**config.mk**
```make
export PLATFORM = ihp-sg13g2
export DESIGN_NAME = mem_lsu
export DESIGN_NICKNAME = d
export VERILOG_FILES = /design/src/rtl/mem_lsu.sv
export SDC_FILE = /design/constraint.sdc
export NUM_CORES = 1
export LEC_CHECK = 0
export BUFFER_PORTS_ARGS = -buffer_cell sg13g2_buf_1
export CAP_MARGIN = 20
export CORE_ASPECT_RATIO = 1.5
export CORE_UTILIZATION = 45
export CTS_BUF_LIST = sg13g2_buf_8
export DETAILED_ROUTE_END_ITERATION = 16
export PLACE_DENSITY = 0.72
export SLEW_MARGIN = 0
export SYNTH_ARGS = -nofsm -noshare
export SYNTH_HDL_FRONTEND = slang
export SYNTH_SLANG_ARGS = --single-unit
```
**constraint.sdc**
```tcl
create_clock -name clk -period 3.7 [get_ports clk]
set_input_delay 0.925 -clock clk [delete_from_list [all_inputs] [get_ports clk]]
set_output_delay 0.925 -clock clk [all_outputs]
set_load 0.01 [all_outputs]
```
**src/rtl/mem_lsu.sv**
```systemverilog
// Load/store unit: sequences data-memory reads/writes for RV32I loads and stores.
// The memory has no byte enables, so SB/SH are done as read-modify-write.
module mem_lsu #(
  parameter int B_WIDTH = 32
) (
  input  logic               clk,
  input  logic               rst,
  input  logic               req_valid,
  output logic               req_ready,
  input  logic               req_store,
  input  logic [2:0]         req_funct3,
  input  logic [B_WIDTH-1:0] req_addr,
  input  logic [B_WIDTH-1:0] req_wdata,
  output logic               resp_valid,
  output logic               resp_err,
  output logic [B_WIDTH-1:0] resp_rdata,
  output logic [B_WIDTH-1:0] mem_addr,
  output logic               mem_read_en,
  output logic               mem_write_en,
  output logic [B_WIDTH-1:0] mem_wdata,
  input  logic [B_WIDTH-1:0] mem_rdata
);

  // state | meaning
  // IDLE  | waiting for a request, req_ready high
  // RD1   | first read cycle, memory address presented
  // RD2   | second read cycle, mem_rdata captured at its end
  // WR    | write cycle (SW direct, SB/SH merged word)
  // RESP  | successful completion pulse
  // ERR   | misaligned / illegal access completion pulse
  typedef enum logic [2:0] {
    S_IDLE, S_RD1, S_RD2, S_WR, S_RESP, S_ERR
  } state_t;

  localparam logic [2:0] F3_B  = 3'b000;
  localparam logic [2:0] F3_H  = 3'b001;
  localparam logic [2:0] F3_W  = 3'b010;
  localparam logic [2:0] F3_BU = 3'b100;
  localparam logic [2:0] F3_HU = 3'b101;

  state_t             state, state_nxt;
  logic               lat_store;
  logic [2:0]         lat_funct3;
  logic [B_WIDTH-1:0] lat_addr;
  logic [B_WIDTH-1:0] lat_wdata;
  logic [B_WIDTH-1:0] rd_word;
  logic               req_err;
  logic               accept;
  logic [B_WIDTH-1:0] word_idx;
  logic [7:0]         byte_lane;
  logic [15:0]        half_lane;
  logic [B_WIDTH-1:0] load_val;
  logic [B_WIDTH-1:0] merge_word;

  assign accept   = req_valid && (state == S_IDLE);
  assign word_idx = {2'b00, lat_addr[B_WIDTH-1:2]};

  // Error classification is done on the live request so the FSM can branch at acceptance
  always_comb begin
    req_err = 1'b0;
    case (req_funct3)
      F3_B:    req_err = 1'b0;
      F3_H:    req_err = req_addr[0];
      F3_W:    req_err = |req_addr[1:0];
      F3_BU:   req_err = req_store;
      F3_HU:   req_err = req_store | req_addr[0];
      default: req_err = 1'b1;
    endcase
  end

  always_ff @(posedge clk or posedge rst) begin
    if (rst) begin
      state      <= S_IDLE;
      lat_store  <= 1'b0;
      lat_funct3 <= 3'b000;
      lat_addr   <= '0;
      lat_wdata  <= '0;
      rd_word    <= '0;
    end else begin
      state <= state_nxt;
      if (accept) begin
        lat_store  <= req_store;
        lat_funct3 <= req_funct3;
        lat_addr   <= req_addr;
        lat_wdata  <= req_wdata;
      end
      if (state == S_RD2) begin
        rd_word <= mem_rdata;
      end
    end
  end

  always_comb begin
    byte_lane = 8'h00;
    case (lat_addr[1:0])
      2'd0: byte_lane = rd_word[7:0];
      2'd1: byte_lane = rd_word[15:8];
      2'd2: byte_lane = rd_word[23:16];
      2'd3: byte_lane = rd_word[31:24];
      default: byte_lane = 8'h00;
    endcase
    half_lane = lat_addr[1] ? rd_word[31:16] : rd_word[15:0];

    load_val = '0;
    case (lat_funct3)
      F3_B:    load_val = {{24{byte_lane[7]}}, byte_lane};
      F3_H:    load_val = {{16{half_lane[15]}}, half_lane};
      F3_W:    load_val = rd_word;
      F3_BU:   load_val = {24'h0, byte_lane};
      F3_HU:   load_val = {16'h0, half_lane};
      default: load_val = '0;
    endcase
  end

  // Merged write word: SW ignores rd_word entirely since it never reads
  always_comb begin
    merge_word = rd_word;
    case (lat_funct3)
      F3_B: begin
        case (lat_addr[1:0])
          2'd0: merge_word[7:0]   = lat_wdata[7:0];
          2'd1: merge_word[15:8]  = lat_wdata[7:0];
          2'd2: merge_word[23:16] = lat_wdata[7:0];
          2'd3: merge_word[31:24] = lat_wdata[7:0];
          default: merge_word = rd_word;
        endcase
      end
      F3_H: begin
        if (lat_addr[1]) merge_word[31:16] = lat_wdata[15:0];
        else             merge_word[15:0]  = lat_wdata[15:0];
      end
      default: merge_word = lat_wdata;
    endcase
  end

  always_comb begin
    state_nxt    = state;
    req_ready    = 1'b0;
    mem_read_en  = 1'b0;
    mem_write_en = 1'b0;
    mem_addr     = '0;
    mem_wdata    = '0;
    resp_valid   = 1'b0;
    resp_err     = 1'b0;
    resp_rdata   = '0;
    case (state)
      S_IDLE: begin
        req_ready = 1'b1;
        if (req_valid) begin
          if (req_err)                                state_nxt = S_ERR;
          else if (req_store && (req_funct3 == F3_W)) state_nxt = S_WR;
          else                                        state_nxt = S_RD1;
        end
      end
      S_RD1: begin
        mem_read_en = 1'b1;
        mem_addr    = word_idx;
        state_nxt   = S_RD2;
      end
      S_RD2: begin
        mem_read_en = 1'b1;
        mem_addr    = word_idx;
        state_nxt   = lat_store ? S_WR : S_RESP;
      end
      S_WR: begin
        mem_write_en = 1'b1;
        mem_addr     = word_idx;
        mem_wdata    = merge_word;
        state_nxt    = S_RESP;
      end
      S_RESP: begin
        resp_valid = 1'b1;
        resp_rdata = lat_store ? '0 : load_val;
        state_nxt  = S_IDLE;
      end
      S_ERR: begin
        resp_valid = 1'b1;
        resp_err   = 1'b1;
        state_nxt  = S_IDLE;
      end
      default: state_nxt = S_IDLE;
    endcase
  end

endmodule

```
==> results of run 1 <==
[cell type report]
| cell class | count | area, µm² | share of cell area (%) |
|---|---|---|---|
| Inverter | 10 | 59.9 | 0.493 |
| Multi-Input combinational cell | 397 | 4640 | 38.2 |
| Timing Repair Buffer | 267 | 1940 | 16.0 |
| Sequential cell | 103 | 5050 | 41.5 |
| Clock buffer | 17 | 401 | 3.30 |
| Clock inverter | 9 | 49.0 | 0.403 |
| Tie cell | 2 | 14.5 | 0.120 |
[critical path, stage by stage (launching register included)]
cell and delay, ps:
dfrbpq_1 260, nor2b_1 160, buf_1 190, buf_1 210, buf_1 210, mux2_1 210, a21oi_1 80, a21o_1 110
buf_1 100
[sequential cells by signal, indices dropped and copies added (netlist names)]
name / flops
lat_addr: 32
lat_wdata: 32
state: 3
lat_store: 1
rd_word: 32
lat_funct3: 3
[placed cells by master, fill, tap and decap left out, drive strengths merged]
cell	count
a21o	9
nand4	1
nor2b	6
nand3b	3
or2	2
nand3	24
nor4	1
nand2b	10
inv	19
and4	1
tielo	2
nor3	3
mux4	1
o21ai	24
and2	38
buf	284
nor2	11
a21oi	57
a22oi	34
dfrbpq	103
mux2	104
and3	4
or3	1
nand2	62
a221oi	1
[layer usage]
metal,vias to the layer above,share of wire [%]
Metal3,195,46
Metal5,-,0.066
Metal2,2316,49
Metal1,2531,-
Metal4,6,5.1
[cells by family after synthesis]
kind of cell	Yosys count	share of synthesized area, %
AND/OR/NAND/NOR	167	14.0
AO/OA/AOI/OAI	125	11.9
multiplexers	105	18.4
flip-flops	103	48.2
buffers and inverters	63	7.42
other	1	0.0694
[worst min-delay path by stage]
stage,to,slack (ps),from,cells past startpoint
2_1_floorplan,lat_wdata[20],280,lat_wdata[20],2
3_3_place_gp,lat_wdata[21],290,lat_wdata[21],2
3_5_place_dp,lat_wdata[21],300,lat_wdata[21],2
4_1_cts,lat_wdata[21],310,lat_wdata[21],2
5_1_grt,lat_addr[3],320,lat_addr[3],1
6_report,lat_wdata[21],300,lat_wdata[21],2
[cell usage after synthesis, drive strengths merged]
| master | count | share of area (%) |
|---|---|---|
| a21o | 9 | 1.1 |
| a21oi | 57 | 5.0 |
| a221oi | 1 | 0.14 |
| a22oi | 34 | 3.5 |
| and2 | 38 | 3.3 |
| and3 | 4 | 0.49 |
| and4 | 1 | 0.14 |
| buf | 53 | 6.8 |
| dfrbpq | 103 | 48 |
| inv | 10 | 0.57 |
| mux2 | 104 | 18 |
| mux4 | 1 | 0.36 |
| nand2 | 62 | 4.3 |
| nand2b | 10 | 0.92 |
| nand3 | 24 | 2.1 |
| nand3b | 3 | 0.36 |
| nand4 | 1 | 0.10 |
| nor2 | 11 | 0.90 |
| nor2b | 6 | 0.52 |
| nor3 | 3 | 0.40 |
| nor4 | 1 | 0.21 |
| o21ai | 24 | 2.1 |
| or2 | 2 | 0.17 |
| or3 | 1 | 0.12 |
| tielo | 1 | 0.069 |
[report_power, final]
group	internal, µW	switching (µW)
registers	2270	369
logic	804	794
clock network	342	270
total	3420	1430
[per-stage QoR]
step,util [%],worst slack (ps),power (µW),hold WS (ps),std cells
final,53.0,1010,4850,304,805
after global routing,53.0,869,5110,324,805
after CTS,53.0,1020,4860,307,805
after detailed placement,51.0,1290,4240,297,779
after global placement,51.0,1330,4190,293,779
after floorplan,-,795,3860,279,565
==> out/qor.yml, run 1 <==
reg2reg_from: "state[0]"
irDropWorstVdd_v: 0.00860
regToRegSetupSlack_ps: 1950
coreArea_mm2: 0.0229
cp.arrival_ps: 1770
syn_inst: 564
final_area_mm2: 0.0121
reg2reg_depth: 7
gr-usage-metal4_pct: 0.182
n_antenna_cell: 0
dieWidth_um: 160
fin_tns_setup_ps: 0
cts-resized-gates: 0
numClockSinks: 103
cts_tree: "built"
post_cts.repair.setup_buffers: 0
start_util_pct: 45.6
max_freq_mhz: 372
gr-max-usage-layer: "Metal2"
post-route-period-util_pct: 72.8
ys_warn_count: 1
ys_ff_latch: 103
min_period_ps: 2690
path_clk_slew_ps: 30
drive_gt1_share_pct: 3.60
final_max_slew_viol_count: 0
die_height_um: 222
yosysSeqAreaShare_pct: 48.2
startpoint: "lat_addr[0]"
drv_fanout: 1
vias_per_cell: 6.27
start_kind: "flop"
gr-total-overflow: 0
cp_max_fo: 8
nWellTaps: 0
dp_hpwl_mm: 21.5
tightestPinTransition_ps: 448
place.gp.congestion: 0.613
vias: 5048
nFillCells: 1270
pin_count: 204
dpl_cell_area_mm2: 0.0117
htreeDepth: 4
cts_buffers: 17
outcome: "finished, violations left"
power_leakage_uw: 0.739
drcViolationCount: 0
antenna_found_initial: 0
violations: "max-fanout violations"
syn_avg_cell_area_um2: 18.6
wl_metal2_mm: 12.5
crit_end: "resp_rdata[0]"
relSlewSlack_pct: 82.1
post_drt_wl_per_cell_um: 31.9
root_buffer: "buf_8"
grtUsagemetal2_pct: 24.3
dieArea_mm2: 0.0354
grt_use_total_pct: 9.79
syn_to_final_growth_pct: 16.1
r2r_end: "lat_wdata[1]"
dr_wl_metal4_mm: 1.31
setup_viol: 0
grt_setup_unrepaired: "no"
hold_violations: 0
grt_pass1_wl_mm: 38.1
powerDensity_mw_per_mm2: 400
critPathRequiredTime_ps: 2770
grt_pass1_vias: 5189
nets: 901
clk_path_buf_depth: 2
setup.worst_path.class: "flop to output port"
cap_violations: 0
metal3_wirelength_mm: 11.8
clock_skew_ps: 3.61
row_count: 49
clkLatencyLatePin_ps: 230
ys_types: 33
ant_nets: 0
min_path_type: "flop to flop"
io_buffers: 201
drtIter0Drc: 335
grt_max_degree: 17
hold_buffers: 0
syn_area_mm2: 0.0105
drt_first_pass_iters: 4
grtUsagemetal3_pct: 15.7
worstSetupEndpointType: "output port"
routed_wl_mm: 25.7
No activity file was read; power rests on OpenSTA's default activity.
==> run 2: changes to the inputs <==
==> constraint.sdc (replaced) <==
create_clock -name clk -period 2.8 [get_ports clk]
set_input_delay 0.7 -clock clk [delete_from_list [all_inputs] [get_ports clk]]
set_output_delay 0.7 -clock clk [all_outputs]
set_load 0.01 [all_outputs]
==> run 2 against run 1 <==
Effect of this change: the flow still finishes with violations (max-fanout violations); wire length barely moved; utilization is 0.071 points higher; critical path depth down 1; worst setup slack worse by 530 ps; combinational power is 32% higher; non-clock buffer count increased by 2; final area increased by 0.13%; clock power increased by 31%; die area did not move; worst hold slack better by 4.4 ps; sequential power rose by 33%; register-to-register slack lost 800 ps; largest power group unchanged.
==> out/qor.yml, run 2 (synthesized netlist as in run 1, its figures left out) <==
outcome: "finished, violations left"
violations: "max-fanout violations"
coreArea_mm2: 0.0229
drtIter0Drc: 315
grt_max_degree: 17
grt_use_total_pct: 9.74
drive_gt1_share_pct: 3.72
power_leakage_uw: 0.741
utilization_pct: 53.0
syn_to_final_growth_pct: 16.2
ant_nets: 0
start_kind: "flop"
hold_buffers: 0
nFillCells: 1271
dp_hpwl_mm: 21.5
cts_tree: "built"
reg_top3: "lat_addr (32), lat_wdata (32), rd_word (32)"
relSlewSlack_pct: 84.0
post_cts.repair.setup_buffers: 0
layout_commonest_cell: "buf_1"
cp_max_fo: 8
grtUsagemetal2_pct: 24.3
final_max_slew_viol_count: 0
cts-resized-gates: 0
setup_viol: 0
drv_fanout: 1
layout_common_cells: "buf_1, mux2_1, dfrbpq_1, nand2_1, a21oi_1"
clkLatencyLatePin_ps: 230
grt_pass1_vias: 5159
gr-usage-metal4_pct: 0.585
place.gp.congestion: 0.618
routed_wl_mm: 25.7
drcViolationCount: 0
post_drt_wl_per_cell_um: 31.8
worst_slack_ps: 480
cp.arrival_ps: 1620
start_util_pct: 45.6
dieWidth_um: 160
path_clk_slew_ps: 30
io_buffers: 201
powerDensity_mw_per_mm2: 528
row_count: 49
dieArea_mm2: 0.0354
pin_count: 204
numClockSinks: 103
vias_per_cell: 6.31
drt_first_pass_iters: 4
critPathRequiredTime_ps: 2100
min_path_type: "flop to flop"
antenna_found_initial: 0
cap_violations: 0
root_buffer: "buf_8"
nets: 903
grt_pass1_wl_mm: 38.0
setup.worst_path.class: "flop to output port"
grt_setup_unrepaired: "no"
cts_buffers: 17
post-route-period-util_pct: 82.9
worstSetupEndpointType: "output port"
clock_skew_ps: 3.09
grtUsagemetal3_pct: 15.3
min_period_ps: 2320
die_height_um: 222
gr-max-usage-layer: "Metal2"
fin_tns_setup_ps: 0
clk_path_buf_depth: 2
regArea_mm2: 0.00505
hold_violations: 0
gr-total-overflow: 0
nWellTaps: 0
multi_input_area_mm2: 0.00464
irDropWorstVdd_v: 0.00662
max_freq_mhz: 431
pre_cts_slack_ps: 766
vias: 5095
tightestPinTransition_ps: 402
htreeDepth: 4
n_antenna_cell: 0
==> run 2: cell types whose count changed in the layout (fill, tap and decap cells not counted) <==
cell / before / now
buf_1: 266 / 267
buf_2: 1 / 2
==> run 2: layout make-up <==
type                       count  area share (%)
clock buffer                  17            3.30
clock inverter                 9           0.403
inverter                      10           0.492
multi-input combinational    397            38.1
sequential                   103            41.5
tie                            2           0.119
timing repair buffer         269            16.1
==> run 2: path summary, 6_finish.rpt <==
| kind | from | endpoint | slack [ps] | cells past startpoint |
|---|---|---|---|---|
| worst max-delay path | lat_addr[0] | mem_wdata[18] | 480 | 7 |
| worst min-delay path | lat_wdata[23] | lat_wdata[23] | 310 | 2 |
| worst max register to register | state[1] | rd_word[4] | 1150 | 5 |
| worst min register to register | lat_wdata[23] | lat_wdata[23] | 310 | 2 |
| max in group asynchronous | rst | rd_word[29] | 1340 | 5 |
| min in group asynchronous | rst | lat_addr[9] | 820 | 2 |
==> run 2: stage by stage <==
step,area (µm²),total power (µW),cells,hold WS [ps]
after floorplan,10500,5100,565,279
after global placement,11700,5560,781,293
after detailed placement,11700,5620,781,298
after CTS,12200,6440,807,308
after global routing,12200,6770,807,318
final,12200,6430,807,308
==> run 2: routing by layer <==
metal | up-vias | part of all wire (%) | routed length (µm)
Metal3 | 185 | 46 | 11900
Metal2 | 2366 | 49 | 12600
Metal1 | 2538 | - | -
Metal5 | - | 0.058 | 15
Metal4 | 6 | 4.5 | 1150
==> run 2: worst max-delay path, stage by stage (launching register included) <==
cell and delay (ps):
dfrbpq_1 270, nor2b_1 280, buf_1 230, buf_1 230, o21ai_1 90, nand3_1 70
and3_1 120, buf_1 100
==> run 2: where the power goes <==
group	total, µW	switching (µW)	internal (µW)
sequential	3500	500	3000
clock	804	352	452
combinational	2120	1050	1070
